--- src/rtl/hazard_scoreboard_pkg.sv ---
// Shared types for the hazard unit: register index, forwarding select constant,
// and the load-shadow entry layout.
package hazard_scoreboard_pkg;

    typedef logic [4:0] regbits_t;

    // Select value meaning "take the operand from the register file"
    localparam int FWD_RF = 0;

    typedef struct packed {
        logic     valid;
        regbits_t dst;
    } ldshadow_t;

endpackage

--- src/rtl/hazard_scoreboard_load_shadow.sv ---
// Load shadow: remembers loads for LOAD_LAT cycles after they enter EX and
// flags any decode source register that would read a not-yet-forwardable result.
module hazard_scoreboard_load_shadow
    import hazard_scoreboard_pkg::*;
#(
    parameter int LOAD_LAT = 1
) (
    input  logic     CLK,
    input  logic     nRST,
    input  logic     i_ld_issue,
    input  regbits_t i_ld_dst,
    input  regbits_t i_src_a,
    input  regbits_t i_src_b,
    output logic     o_match
);

    ldshadow_t r_shadow [LOAD_LAT];

    // Shift loads through the shadow every edge; stalls never hold it because
    // the loads are already past decode.
    always_ff @(posedge CLK or negedge nRST) begin
        if (!nRST) begin
            for (int i = 0; i < LOAD_LAT; i++) begin
                r_shadow[i] <= '0;
            end
        end else begin
            r_shadow[0].valid <= i_ld_issue && (i_ld_dst != '0);
            r_shadow[0].dst   <= i_ld_dst;
            for (int i = 1; i < LOAD_LAT; i++) begin
                r_shadow[i] <= r_shadow[i-1];
            end
        end
    end

    // Any valid entry whose destination equals a nonzero source is a hit
    always_comb begin
        o_match = 1'b0;
        for (int i = 0; i < LOAD_LAT; i++) begin
            if (r_shadow[i].valid &&
                (((i_src_a != '0) && (r_shadow[i].dst == i_src_a)) ||
                 ((i_src_b != '0) && (r_shadow[i].dst == i_src_b)))) begin
                o_match = 1'b1;
            end
        end
    end

endmodule

--- src/rtl/hazard_scoreboard.sv ---
// Hazard unit beside the decode/execute boundary: multi-stage forwarding,
// load-use shadow, long-latency register scoreboard and a saturating stall counter.
module hazard_scoreboard
    import hazard_scoreboard_pkg::*;
#(
    parameter  int NSTAGE   = 2,
    parameter  int LOAD_LAT = 1,
    parameter  int CNTW     = 16,
    localparam int SELW     = $clog2(NSTAGE + 1)
) (
    input  logic                    CLK,
    input  logic                    nRST,
    input  logic                    id_valid,
    input  regbits_t                id_rs,
    input  regbits_t                id_rt,
    input  regbits_t                ex_rs,
    input  regbits_t                ex_rt,
    input  logic                    ex_memwrite,
    input  logic     [NSTAGE-1:0]   fwd_wen,
    input  regbits_t [NSTAGE-1:0]   fwd_dst,
    input  logic                    ld_issue,
    input  regbits_t                ld_dst,
    input  logic                    issue_long,
    input  regbits_t                issue_dst,
    input  logic                    long_done,
    input  regbits_t                long_dst,
    input  logic                    flush,
    output logic                    stall,
    output logic     [SELW-1:0]     forwarda_sel,
    output logic     [SELW-1:0]     forwardb_sel,
    output logic     [SELW-1:0]     memdata_sel,
    output logic     [CNTW-1:0]     stall_cycles
);

    logic [31:0]     r_pending;
    logic [31:0]     w_pending_nxt;
    logic [CNTW-1:0] r_stall_cnt;
    logic [SELW-1:0] w_sel_a;
    logic [SELW-1:0] w_sel_b;
    logic            w_shadow_hit;
    logic            w_sb_set;

    hazard_scoreboard_load_shadow #(
        .LOAD_LAT (LOAD_LAT)
    ) u_load_shadow (
        .CLK        (CLK),
        .nRST       (nRST),
        .i_ld_issue (ld_issue),
        .i_ld_dst   (ld_dst),
        .i_src_a    (id_rs),
        .i_src_b    (id_rt),
        .o_match    (w_shadow_hit)
    );

    // Forwarding priority: scan far-to-near so the nearest producer overwrites
    always_comb begin
        w_sel_a = SELW'(FWD_RF);
        w_sel_b = SELW'(FWD_RF);
        for (int k = NSTAGE - 1; k >= 0; k--) begin
            if (fwd_wen[k] && (fwd_dst[k] != '0) && (fwd_dst[k] == ex_rs)) begin
                w_sel_a = SELW'(k + 1);
            end
            if (fwd_wen[k] && (fwd_dst[k] != '0) && (fwd_dst[k] == ex_rt)) begin
                w_sel_b = SELW'(k + 1);
            end
        end
    end

    // Stores route the rt result to the store-data mux instead of the ALU B input
    always_comb begin
        forwarda_sel = w_sel_a;
        forwardb_sel = ex_memwrite ? SELW'(FWD_RF) : w_sel_b;
        memdata_sel  = ex_memwrite ? w_sel_b : SELW'(FWD_RF);
    end

    // Stall on load shadow, pending source (RAW) or pending destination (WAW)
    always_comb begin
        stall = id_valid && !flush &&
                (w_shadow_hit ||
                 r_pending[id_rs] || r_pending[id_rt] ||
                 (issue_long && r_pending[issue_dst]));
    end

    // Scoreboard next state: clear first so a same-register set wins
    always_comb begin
        w_sb_set      = issue_long && id_valid && !stall && !flush && (issue_dst != '0);
        w_pending_nxt = r_pending;
        if (long_done) begin
            w_pending_nxt[long_dst] = 1'b0;
        end
        if (w_sb_set) begin
            w_pending_nxt[issue_dst] = 1'b1;
        end
        w_pending_nxt[0] = 1'b0;
    end

    // Scoreboard register
    always_ff @(posedge CLK or negedge nRST) begin
        if (!nRST) begin
            r_pending <= '0;
        end else begin
            r_pending <= w_pending_nxt;
        end
    end

    // Saturating stall-cycle counter
    always_ff @(posedge CLK or negedge nRST) begin
        if (!nRST) begin
            r_stall_cnt <= '0;
        end else if (stall && (r_stall_cnt != '1)) begin
            r_stall_cnt <= r_stall_cnt + 1'b1;
        end
    end

    assign stall_cycles = r_stall_cnt;

endmodule

--- config.mk ---
export PLATFORM = asap7
export DESIGN_NAME = hazard_scoreboard
export DESIGN_NICKNAME = d
export VERILOG_FILES = /design/src/rtl/hazard_scoreboard_pkg.sv /design/src/rtl/hazard_scoreboard_load_shadow.sv /design/src/rtl/hazard_scoreboard.sv
export SDC_FILE = /design/constraint.sdc
export NUM_CORES = 1
export LEC_CHECK = 0
export BUFFER_PORTS_ARGS = -buffer_cell BUFx2_ASAP7_75t_R
export CORE_MARGIN = 1
export CORE_UTILIZATION = 40
export CORNER = BC
export CTS_CLUSTER_DIAMETER = 5
export CTS_CLUSTER_SIZE = 28
export DETAILED_ROUTE_END_ITERATION = 8
export GPL_TIMING_DRIVEN = 0
export SLEW_MARGIN = 20
export SYNTH_ARGS = -nofsm -noshare
export SYNTH_HDL_FRONTEND = slang
export SYNTH_SLANG_ARGS = --single-unit
--- constraint.sdc ---
# times in ps, capacitances in fF
create_clock -name CLK -period 303 [get_ports CLK]
set_input_delay 0 -clock CLK [delete_from_list [all_inputs] [get_ports CLK]]
set_output_delay 0 -clock CLK [all_outputs]
set_load 1 [all_outputs]
## Word-level counts from Yosys, hierarchy flattened

Cells that the tools add are included.

- $add $sub $neg: 1
- Magnitude comparators: 6
- Equal/unequal tests: 7
- Multiplexer cells: 19
- Bitwise logic cells: 3
- Reductions and logical operators: 32

Operators with widths:

| operator | count |
|---|---|
| $mux 32 | 2 |
| $and 32x32->32 | 1 |
| $not 32->32 | 1 |
| $or 32x32->32 | 1 |
| $eq 5x5->1 | 6 |
| $reduce_bool 5->1 | 6 |
| $lt 5x6->1 const B | 4 |
| $logic_and 1x1->1 | 20 |
| $add 16x1->16 const B | 1 |
| $ne 16x16->1 const B | 1 |
| $bmux 1 s5 | 3 |
| $mux 2 | 6 |
| $demux 1 s5 | 2 |
| $ge 5x1->1 const B | 2 |
| $mux 1 | 6 |
| $logic_or 1x1->1 | 4 |
| $logic_not 1->1 | 2 |

- Flip-flop bits (word level): 53
- Input port bits: 55
- Output and inout bits: 23

## Logic depth before layout (Yosys ltp)

Gate-level depths: netlist of run 1.

- Depth in word-level cells: 14
- Gate-level depth with buffers: 12
- Depth with buffers taken out: 8

## By module

Synthesis of run 1 repeated with hierarchy kept, for this count alone.

- Cell total of the unflattened synthesis: 506
- Area total of the unflattened synthesis: 63.904 µm²

By module, submodules not included:

| module | instances | cells each | area an instance (µm²) |
|---|---|---|---|
| hazard_scoreboard | 1 | 474 | 58.859 |
| hazard_scoreboard_load_shadow | 1 | 32 | 5.045 |

## Worst setup path after synthesis of run 1

Ideal clock, no wire load.

- Path type: reg-to-reg
- From: register r_pending[3]
- To: register r_pending[18]
- Setup time: 14.8 ps
- Arrival: 246.6 ps
- Required time: 288.2 ps
- Path slack: 41.6 ps
- Cell stages (with the launch flop): 11
- Cell sequence: DFFASRHQNx1 NAND2x1 OA211x2 OA21x2 OR4x1 OA21x2 OR5x1 BUFx6f NOR3x2 BUFx6f AO32x2

- Cells in the longest elaborated chain, start to end: 11
- Elaborated cells on any way between the ends: 16
- Those cells by class: 7 x mux; 9 x reduce/logical

RTL lines:

| what | RTL line | source |
|---|---|---|
| from (decl) | hazard_scoreboard.sv:35 | `logic [31:0] r_pending;` |
| from (signal assigned) | hazard_scoreboard.sv:102 | `r_pending <= w_pending_nxt;` |
| $bmux 1 s5 | hazard_scoreboard.sv:80 | `r_pending[id_rs] \|\| r_pending[id_rt] \|\|` |
| $mux 1 (not written as such) | hazard_scoreboard.sv:80 |  |
| $logic_or 1x1->1 | hazard_scoreboard.sv:79 | `(w_shadow_hit \|\|` |
| $logic_or 1x1->1 | hazard_scoreboard.sv:80 |  |
| $logic_or 1x1->1 * | hazard_scoreboard.sv:80 |  |
| $logic_and 1x1->1 * | hazard_scoreboard.sv:78 | `stall = id_valid && !flush &&` |
| $logic_not 1->1 * | hazard_scoreboard.sv:86 | `w_sb_set = issue_long && id_valid && !stall && !flush && (issue_dst != '0);` |
| $logic_and 1x1->1 * (3 in series) | hazard_scoreboard.sv:86 |  |
| $mux 32 * | hazard_scoreboard.sv:91 | `if (w_sb_set) begin` |
| net w_pending_nxt[18] | hazard_scoreboard.sv:36 | `logic [31:0] w_pending_nxt;` |

The timed path passes the listed nets; every way through them passes the cells marked *. The select of a mux whose other input is x is not followed.
A chain may end at the register's enable or synchronous reset.

## Worst setup path after layout of run 1

- From: register r_pending[21]
- To: output port stall

- Cells in the longest elaborated chain, start to end: 6
- Elaborated cells on any way between the ends: 11
- Those cells by class: 6 x mux; 5 x reduce/logical

RTL lines:

| what | RTL line | source |
|---|---|---|
| $bmux 1 s5 | hazard_scoreboard.sv:80 |  |
| $mux 1 (not written as such) | hazard_scoreboard.sv:80 |  |
| $logic_or 1x1->1 | hazard_scoreboard.sv:79 |  |
| $logic_or 1x1->1 | hazard_scoreboard.sv:80 |  |
| $logic_or 1x1->1 * | hazard_scoreboard.sv:80 |  |
| $logic_and 1x1->1 * | hazard_scoreboard.sv:78 |  |
| to (decl) | hazard_scoreboard.sv:28 | `output logic stall,` |

Mark *: on every way between the ends. The rest lies on a longest branch, timed or not. The select of a mux whose other input is x is not followed.

==> impl_metrics.ini, run 1 <==
[route]
drt-initial-drc-count = 184
wl_m4_um = 132
m3_length_um = 765
remaining_drc_errors = 0
detail-route-antenna-nets = 0
drtPass1Iterations = 4
wl_m2_um = 604
routedWlPerCell_um = 2.067
avgViaCountPerCell = 6.845
vias = 5195
routed_wl_um = 1569

[sta]
timing.hold.ws_ps = -5.644
fin_crit_ps = 292.2
final_hold_viol_count = 5
fin_skew_ps = 3.330
fin_crit_sh_pct = 96.45
finalSetupTns_ps = 0
rsz0062_at_grt = no
setup-violations-final = 0
drv_slew = 0
max_freq_mhz = 3422
maxSlewHeadroom_pct = 38.52
worst_slew_pin_slew_ps = 196.7

[outcome]
status = finished with violations
violations = negative hold slack

[critical_path]
r2r_setup_slack_ps = 13
arrival_ps = 292
end_kind = output port
critical_path.slowest_cell = DFFASRHQNx1
timing.rr.end = r_pending[18]$_DFF_PN0_
worst-path-stages = 10
critPathRequiredTime_ps = 303
critical_path.endpoint = stall
cp.buffers_inverters = 3
setup.worst_path.start = r_pending[21]$_DFF_PN0_
critPathKind = reg -> out
cp-start-kind = flop
r2r-start = r_pending[21]$_DFF_PN0_
critPathTopFamily = simple AND/OR/NAND/NOR gates
crit_chain = BUFx3 -> NAND2x1 -> OA211x2 -> OR3x1 -> AND3x1 -> OA21x2 -> OR5x1 -> BUFx12 -> AND2x2 -> BUFx2
crit_fanout = 3
ff2ff_path_depth = 11
slowest_delay_ps = 51

[floorplanning]
dieArea_um2 = 209.4
ios = 78
die-height_um = 14.47
die_w_um = 14.47
rows = 45
core_um2 = 150.9
initial_core_util_pct = 41.23

[synth]
yosys-top-cells-count = 69 x INVx1, 56 x NAND2x1, 53 x DFFASRHQNx1
ys_seq_area_share_pct = 32.29
yosysMostFrequentCell = INVx1
async_reset_ff_share_pct = 100.0
synth_cell_types = 36
yosysTopAreaCell = DFFASRHQNx1
syn_inst = 474
syn_area_per_cell_um2 = 0.1313
yosys_warnings = 1
synthFlopType = DFFASRHQNx1
synth-seq-cells = 53
netlist.area_leader.share_pct = 32.29
synthTopCellsByArea = DFFASRHQNx1 32%, XNOR2x2 8.8%, NAND2x1 7.9%
syn_area_um2 = 62.21

[power]
power_switching_share_pct = 36.73
ir_drop_v = 0.004151
p_int_w = 0.0006116
clock_power_share_pct = 14.2
power_leakage_nw = 44.07
p_switching_w = 0.0003551
seqPwrFrac_pct = 39.6
p_comb_share_pct = 46.2
p_per_area_nw_per_um2 = 12380

[clocking]
clock_path_buffers = 2
htree_levels = 2
clkTransAtPathRegs_ps = 23
clk_latency_ps = 46
tritoncts = built
clock_sinks = 53
root_buffer = BUFx4
cts_made_buffers = 5

[place]
dp_cells = 687
place_area_um2 = 72.29
gp_congestion = 0.5700
io_buffers = 71
hpwl_um = 1183

[min_path]
hp-class = in -> async

[global_route]
grt_use_total_pct = 9.112
first_global_vias = 4871
grt.overflow.total = 0
grt_pass1_wl_um = 2445
grt_max_degree = 54

[layout]
final_cells = 759
fin_nets = 723
post-route-cell-area_um2 = 78.08
antenna_cells = 0
fill_cells = 844
drive_gt1_share_pct = 44.10
syn2layout_area_growth_pct = 25.50

[flow_run]
drv_cap = 0
-- area by class of cell --
class | count | area [um^2] | share of cell area (%)
Clock buffer | 6 | 0.5832 | 0.7470
Inverter | 70 | 3.120 | 3.996
Buffer | 25 | 2.508 | 3.212
Multi-Input combinational cell | 324 | 36.30 | 46.50
Timing Repair Buffer | 136 | 10.35 | 13.26
Clock inverter | 2 | 0.1750 | 0.2241
Tap cell | 90 | 2.624 | 3.361
Sequential cell | 53 | 20.09 | 25.73
Tie cell | 53 | 2.318 | 2.969
-- power groups by stage --
stage	Combinational, W	Clock [W]	Sequential, W
2_1_floorplan	0.000291	0	0.000385
3_3_place_gp	0.000385	0	0.000397
3_5_place_dp	0.000388	0	0.000398
4_1_cts	0.000432	0.000141	0.000385
5_1_grt	0.000466	0.000149	0.000388
6_report	0.000446	0.000138	0.000383
-- through the flow --
stage / power [W] / util (%) / hold WS, ps / setup slack, ps
2_1_floorplan: 0.0006757 / - / -16.90 / 41.57
6_report: 0.0009667 / 51.74 / -5.644 / 10.77
3_3_place_gp: 0.0007825 / 47.90 / 2.193 / 13.84
4_1_cts: 0.0009573 / 51.20 / 0.6570 / 6.484
5_1_grt: 0.001003 / 51.74 / 0.1500 / 2.514
3_5_place_dp: 0.0007864 / 47.90 / 2.411 / 15.04
-- sequential cells by signal, summed over array words and instances (netlist names) --
| name | count |
|---|---|
| stall_cycles | 16 |
| r_pending | 31 |
| u_load_shadow.r_shadow | 6 |
-- per-layer routing --
metal,track usage (%),share of wire [%]
M2,20.26,38
M3,18.26,49
M4,2.810,8.4
M5,3.124,4.3
M6,0,0
M7,0,0
-- cells by family (layout without fill, tap and decap cells) --
kind of cell / count (synthesis) / count (layout) / share of synthesized area, %
AOI/OAI and AO/OA: 123 / 123 / 23.20
xor gates and xnor gates: 41 / 41 / 10.73
buffers and inverters: 96 / 239 / 9.281
DFF: 53 / 53 / 32.29
other: 1 / 53 / 0.07031
and+or+nand+nor: 160 / 160 / 24.42
-- what timing repair did --
item,in CTS,in global routing
gates cloned,0,0
endpoints found under the hold margin,87,0
setup buffers,19,11
resized for setup,0,3
pin swaps,0,1
endpoints found under the setup margin,1,1
hold buffers,35,0
-- worst min-delay path by stage --
stage / startpoint / end / slack, ps / depth (start not counted)
after floorplan: nRST / r_pending[10]$_DFF_PN0_ / -17 / 0
after global placement: ld_dst[1] / u_load_shadow.r_shadow[1]$_DFF_PN0_ / 2 / 1
after detailed placement: ld_dst[2] / u_load_shadow.r_shadow[2]$_DFF_PN0_ / 2 / 1
after CTS: issue_dst[0] / r_pending[3]$_DFF_PN0_ / 0.7 / 3
after global routing: nRST / r_pending[19]$_DFF_PN0_ / 0.1 / 2
final: nRST / r_pending[22]$_DFF_PN0_ / -6 / 2
-- placed cells by master, fill, tap and decap left out, types with 4 or more instances in the layout --
| cell type | Yosys | layout |
|---|---|---|
| AND2x2 | 15 | 15 |
| AND3x1 | 38 | 38 |
| AND4x1 | 10 | 10 |
| AND5x1 | 4 | 4 |
| AO21x1 | 22 | 22 |
| AO32x1 | 7 | 7 |
| AO32x2 | 8 | 8 |
| AOI21x1 | 20 | 20 |
| BUFx2 | 16 | 123 |
| BUFx3 | 2 | 32 |
| BUFx4 | 0 | 5 |
| DFFASRHQNx1 | 53 | 53 |
| INVx1 | 69 | 67 |
| NAND2x1 | 56 | 56 |
| NOR2x1 | 5 | 5 |
| OA211x2 | 40 | 40 |
| OA21x2 | 15 | 15 |
| OR3x1 | 12 | 12 |
| OR4x1 | 11 | 11 |
| TIEHIx1 | 1 | 53 |
| XNOR2x1 | 7 | 7 |
| XNOR2x2 | 34 | 34 |
(Power assumes the default switching activity.)
==> inputs of run 2 (changes only) <==
--- a/config.mk
+++ b/config.mk
@@ -13,7 +13,9 @@
 export CTS_CLUSTER_SIZE = 28
 export DETAILED_ROUTE_END_ITERATION = 8
 export GPL_TIMING_DRIVEN = 0
+export MAX_ROUTING_LAYER = M5
 export SLEW_MARGIN = 20
 export SYNTH_ARGS = -nofsm -noshare
 export SYNTH_HDL_FRONTEND = slang
 export SYNTH_SLANG_ARGS = --single-unit
+export TNS_END_PERCENT = 10
==> run 2 against run 1 <==
Effect of this change:
- the run now ends clean
- flip-flop and latch count did not move
- sequential power about the same
- register-to-register slack better by 3 ps
- cell area is essentially flat
- critical path depth stayed put
- combinational power about the same
- first-iteration DRC count shrank 8.7%
- clock power is essentially flat
- maximum frequency is 0.61% higher
- wire length down 0.64%
- die area is the same
==> impl_metrics.ini, run 2 (synthesis results as in run 1) <==
[route]
routed_wl_um = 1559
detail-route-antenna-nets = 0
vias = 5153
routedWlPerCell_um = 2.051
remaining_drc_errors = 0
drtPass1Iterations = 4
avgViaCountPerCell = 6.780
drt-initial-drc-count = 168

[clocking]
root_buffer = BUFx4
cts_made_buffers = 5
htree_levels = 2
tritoncts = built
clock_sinks = 53
clkTransAtPathRegs_ps = 23
clock_path_buffers = 2
clk_latency_ps = 46

[layout]
fin_nets = 724
antenna_cells = 0
syn2layout_area_growth_pct = 25.61
fill_cells = 848
layout_commonest_cell = BUFx2
top_register = r_pending
drive_gt1_share_pct = 44.18
final_cell_mix = 124 x BUFx2, 67 x INVx1, 56 x NAND2x1
largest_reg_flops = 31

[floorplanning]
die-height_um = 14.47
core_um2 = 150.9
initial_core_util_pct = 41.23
die_w_um = 14.47
rows = 45
ios = 78
dieArea_um2 = 209.4

[power]
p_int_w = 0.0006119
p_switching_w = 0.0003550
power_switching_share_pct = 36.71
p_comb_share_pct = 46.2
clock_power_share_pct = 14.3
power_leakage_nw = 44.11
seqPwrFrac_pct = 39.6
ir_drop_v = 0.004151
p_per_area_nw_per_um2 = 12370

[critical_path]
timing.rr.end = stall_cycles[2]$_DFFE_PN0P_
ff2ff_path_depth = 11
end_kind = output port
r2r-start = r_pending[3]$_DFF_PN0_
critPathKind = reg -> out
cp-start-kind = flop
arrival_ps = 290
r2r_setup_slack_ps = 16
critPathRequiredTime_ps = 303
crit_fanout = 3

[sta]
max_freq_mhz = 3443
final_hold_viol_count = 0
fin_skew_ps = 3.721
fin_crit_sh_pct = 95.86
postLayoutSetupSlackWorst_ps = 12.55
maxSlewHeadroom_pct = 35.21
fin_crit_ps = 290.4
setup-violations-final = 0
rsz0062_at_grt = no
drv_slew = 0
worst_slew_pin_slew_ps = 207.3
finalSetupTns_ps = 0

[place]
gp_congestion = 0.6189
pre_cts_ws_ps = 14.96
hpwl_um = 1183
io_buffers = 71

[global_route]
first_global_vias = 4838
grt_pass1_wl_um = 2453
grtUsagem2_pct = 20.73
grt.overflow.total = 0
grt_use_total_pct = 11.85
grt.m3_usage_pct = 18.32
grtUsagem4_pct = 2.452
grt_max_degree = 54
busiest_layer = M2

[flow_run]
drv_cap = 0

[min_path]
hp-class = in -> async

[outcome]
status = finished clean
[run 2: critical path, stage by stage (launching register included)]
cell and delay (ps):
DFFASRHQNx1 49, BUFx3 19, NAND2x1 6, OA211x2 25
OR3x1 20, AND3x1 13, OA21x2 16, OR5x1 42
BUFx12 24, AND2x2 14, BUFx2 13
[run 2: worst max path at each step]
| stage | startpoint | endpoint | slack (ps) |
|---|---|---|---|
| floorplan | r_pending[3]$_DFF_PN0_ | r_pending[18]$_DFF_PN0_ | 42 |
| global placement | r_pending[3]$_DFF_PN0_ | r_pending[18]$_DFF_PN0_ | 14 |
| detailed placement | r_pending[3]$_DFF_PN0_ | r_pending[18]$_DFF_PN0_ | 15 |
| CTS | r_pending[17]$_DFF_PN0_ | stall | 6 |
| global route | r_pending[5]$_DFF_PN0_ | stall | 3 |
| finish | r_pending[3]$_DFF_PN0_ | stall | 13 |
[run 2: cell type report]
cell class	count	area [um^2]	share of cell area (%)
Buffer	25	2.508	3.209
Clock buffer	6	0.5832	0.7463
Clock inverter	2	0.1750	0.2239
Inverter	70	3.120	3.993
Multi-Input combinational cell	324	36.30	46.46
Sequential cell	53	20.09	25.71
Tap cell	90	2.624	3.358
Tie cell	53	2.318	2.966
Timing Repair Buffer	137	10.42	13.34
[run 2: through the flow]
stage | util, % | total power (W) | cells | instance area [um^2] | hold WS [ps]
floorplan | - | 0.0006757 | 526 | 64.49 | -16.90
global placement | 47.90 | 0.0007825 | 687 | 72.29 | 2.200
detailed placement | 47.90 | 0.0007864 | 687 | 72.29 | 2.418
CTS | 51.20 | 0.0009573 | 749 | 77.26 | 0.6545
global route | 51.79 | 0.001003 | 760 | 78.15 | 0.5506
finish | 51.79 | 0.0009669 | 760 | 78.15 | 1.699
[run 2: per-layer routing]
layer / vias up / share of wire [%] / routed length, um
M7: - / 0 / 0
M6: 0 / 0 / 0
M5: 0 / 3.8 / 59
M4: 57 / 7.1 / 110
M3: 290 / 49 / 765
M2: 2836 / 40 / 623
M1: 1970 / - / -
[run 2: what timing repair did]
item / 4_1_cts / 5_1_grt
endpoints found under the hold margin: 87 / 3
setup buffers: 19 / 11
gates resized for setup: 0 / 3
endpoints found under the setup margin: 1 / 1
pin swaps: 0 / 1
hold buffers: 35 / 1
[run 2: power groups by stage]
stage | Combinational, W | Sequential [W] | Clock (W)
4_1_cts | 0.000432 | 0.000385 | 0.000141
3_3_place_gp | 0.000385 | 0.000397 | 0
3_5_place_dp | 0.000388 | 0.000398 | 0
2_1_floorplan | 0.000291 | 0.000385 | 0
6_report | 0.000446 | 0.000383 | 0.000138
5_1_grt | 0.000466 | 0.000388 | 0.000149
==> inputs of run 3 (changes only) <==
--- a/config.mk
+++ b/config.mk
@@ -5,14 +5,13 @@
 export SDC_FILE = /design/constraint.sdc
 export NUM_CORES = 1
 export LEC_CHECK = 0
-export BUFFER_PORTS_ARGS = -buffer_cell BUFx2_ASAP7_75t_R
 export CORE_MARGIN = 1
 export CORE_UTILIZATION = 40
 export CORNER = BC
 export CTS_CLUSTER_DIAMETER = 5
 export CTS_CLUSTER_SIZE = 28
 export DETAILED_ROUTE_END_ITERATION = 8
-export GPL_TIMING_DRIVEN = 0
+export DONT_BUFFER_PORTS = 1
 export MAX_ROUTING_LAYER = M5
 export SLEW_MARGIN = 20
 export SYNTH_ARGS = -nofsm -noshare
==> run 3 against run 2 <==
Effect of this change:
- count of clock-buffer cells in the layout shrank 1
- first-iteration DRC count shrank 20%
- wire length shrank 4.0%
- clock power grew 4%
- flip-flop and latch count is the same
- die area is the same
- maximum frequency shrank 0.42%
- largest cell class unchanged
- via count shrank 6.4%
==> impl_metrics.ini, run 3 (synthesis results as in run 1) <==
[outcome]
status = finished clean

[route]
remaining_drc_errors = 0
avgViaCountPerCell = 7.072
routedWlPerCell_um = 2.195
m3_length_um = 707
vias = 4823
wl_m4_um = 134
wl_m2_um = 573
routed_wl_um = 1497
drtPass1Iterations = 4
detail-route-antenna-nets = 0
drt-initial-drc-count = 135

[sta]
final_hold_viol_count = 0
timing.hold.ws_ps = 1.943
rsz0062_at_grt = no
worst_slew_pin_slew_ps = 209.2
drv_slew = 0
postLayoutSetupSlackWorst_ps = 11.34
maxSlewHeadroom_pct = 34.62
fin_crit_sh_pct = 96.26
max_freq_mhz = 3429
finalSetupTns_ps = 0
fin_skew_ps = 3.892
setup-violations-final = 0
fin_crit_ps = 291.7

[global_route]
grt_max_degree = 54
grt_pass1_wl_um = 2283
first_global_vias = 4442
grt_use_total_pct = 11.28
grt.overflow.total = 0

[floorplanning]
core_um2 = 150.9
initial_core_util_pct = 41.23
rows = 45
die_w_um = 14.47
dieArea_um2 = 209.4
die-height_um = 14.47
ios = 78

[clocking]
cts_resized = 0
clock_sinks = 53
clock_path_buffers = 2
clk_latency_ps = 47
clkTransAtPathRegs_ps = 24
root_buffer = BUFx4
tritoncts = built
htree_levels = 2
cts_made_buffers = 5

[layout]
layout_commonest_cell = BUFx2
top_register = r_pending
fin_nets = 646
final_cell_mix = 81 x BUFx2, 69 x INVx1, 56 x NAND2x1
largest_reg_flops = 31
post-route-cell-area_um2 = 71.46
syn2layout_area_growth_pct = 14.86
drive_gt1_share_pct = 36.49
antenna_cells = 0

[critical_path]
critPathTopFamily = simple AND/OR/NAND/NOR gates
critical_path.slowest_cell = DFFASRHQNx1
cp-start-kind = flop
critPathRequiredTime_ps = 338
end_kind = flop
critPathKind = reg -> reg
slowest_delay_ps = 55
cp.buffers_inverters = 3
crit_fanout = 19
crit_chain = INVx1 -> OA211x2 -> OA21x2 -> OR4x1 -> OA21x2 -> OR5x1 -> BUFx6f -> NOR3x2 -> AO32x2 -> BUFx2
arrival_ps = 327
critical_path.most_common_cell = OA21x2
r2r-start = r_pending[5]$_DFF_PN0_
setup.worst_path.start = r_pending[5]$_DFF_PN0_

[power]
p_switching_w = 0.0003216
p_int_w = 0.0005428
p_comb_share_pct = 38.4
ir_drop_v = 0.002903
seqPwrFrac_pct = 45.0
power_leakage_nw = 38.43
clock_power_share_pct = 16.7
power_switching_share_pct = 37.20
p_per_area_nw_per_um2 = 12100

[flow_run]
drv_cap = 0

[place]
gp_congestion = 0.6144
io_buffers = 0
pre_cts_ws_ps = 30.67
place_area_um2 = 64.75
hpwl_um = 1081

[min_path]
hp-class = in -> async
[run 3: cell count changes in the layout (fill, tap and decap cells not counted), moves of 2 or more]
| cell | change |
|---|---|
| BUFx2 | -43 |
| BUFx3 | -30 |
| BUFx4f | -2 |
| BUFx6f | -2 |
| INVx1 | +2 |
| INVx2 | -2 |
| INVx5 | +2 |
[run 3: cell type report]
cell class,instances,area (um^2)
fillers,791,79.45
repair buffers,84,6.226
well taps,90,2.624
clock buffers,5,0.5103
tie cells,53,2.318
flip-flops and latches,53,20.09
clock inverters,3,0.2916
inverters,70,3.091
multi-input cells,324,36.30
[run 3: worst paths after layout]
path	endpoint	slack, ps	depth (start not counted)
max in group asynchronous	r_pending[3]$_DFF_PN0_	245	4
worst min-delay path	r_pending[23]$_DFF_PN0_	2	3
worst max-delay path	r_pending[23]$_DFF_PN0_	11	10
worst max register to register	r_pending[23]$_DFF_PN0_	11	10
worst min register to register	stall_cycles[4]$_DFFE_PN0P_	42	1
min in group CLK	r_pending[21]$_DFF_PN0_	3	4
[run 3: power by group through the flow]
stage	logic [W]	clock network [W]	registers [W]
after detailed placement	0.000297	0	0.000395
after global routing	0.000346	0.000156	0.000394
after floorplan	0.000291	0	0.000385
final	0.000332	0.000144	0.000389
after CTS	0.000330	0.000146	0.000388
after global placement	0.000296	0	0.000394
[run 3: tightest hold or removal path, stage by stage]
cell,delay [ps]
BUFx2,10
BUFx2,11
BUFx2,54
[run 3: per-stage QoR]
stage	total power [W]	instances	util, %
6_report	0.0008645	682	47.35
4_1_cts	0.0008648	679	47.21
3_3_place_gp	0.0006893	593	42.91
2_1_floorplan	0.0006757	526	-
5_1_grt	0.0008958	682	47.35
3_5_place_dp	0.0006915	593	42.91
[run 3: layer usage]
layer / global-route usage [%] / vias to the layer above / share of wire, %
M4: 2.508 / 72 / 9.0
M7: - / - / 0
M6: - / 0 / 0
M3: 17.07 / 319 / 47
M5: 3.379 / 0 / 5.4
M2: 19.40 / 2617 / 38
M1: - / 1815 / -
[run 3: timing repair]
action	in CTS	in global routing
hold buffers	78	3
setup buffers	0	0
setup endpoints to repair	0	0
endpoints found under the hold margin	101	9
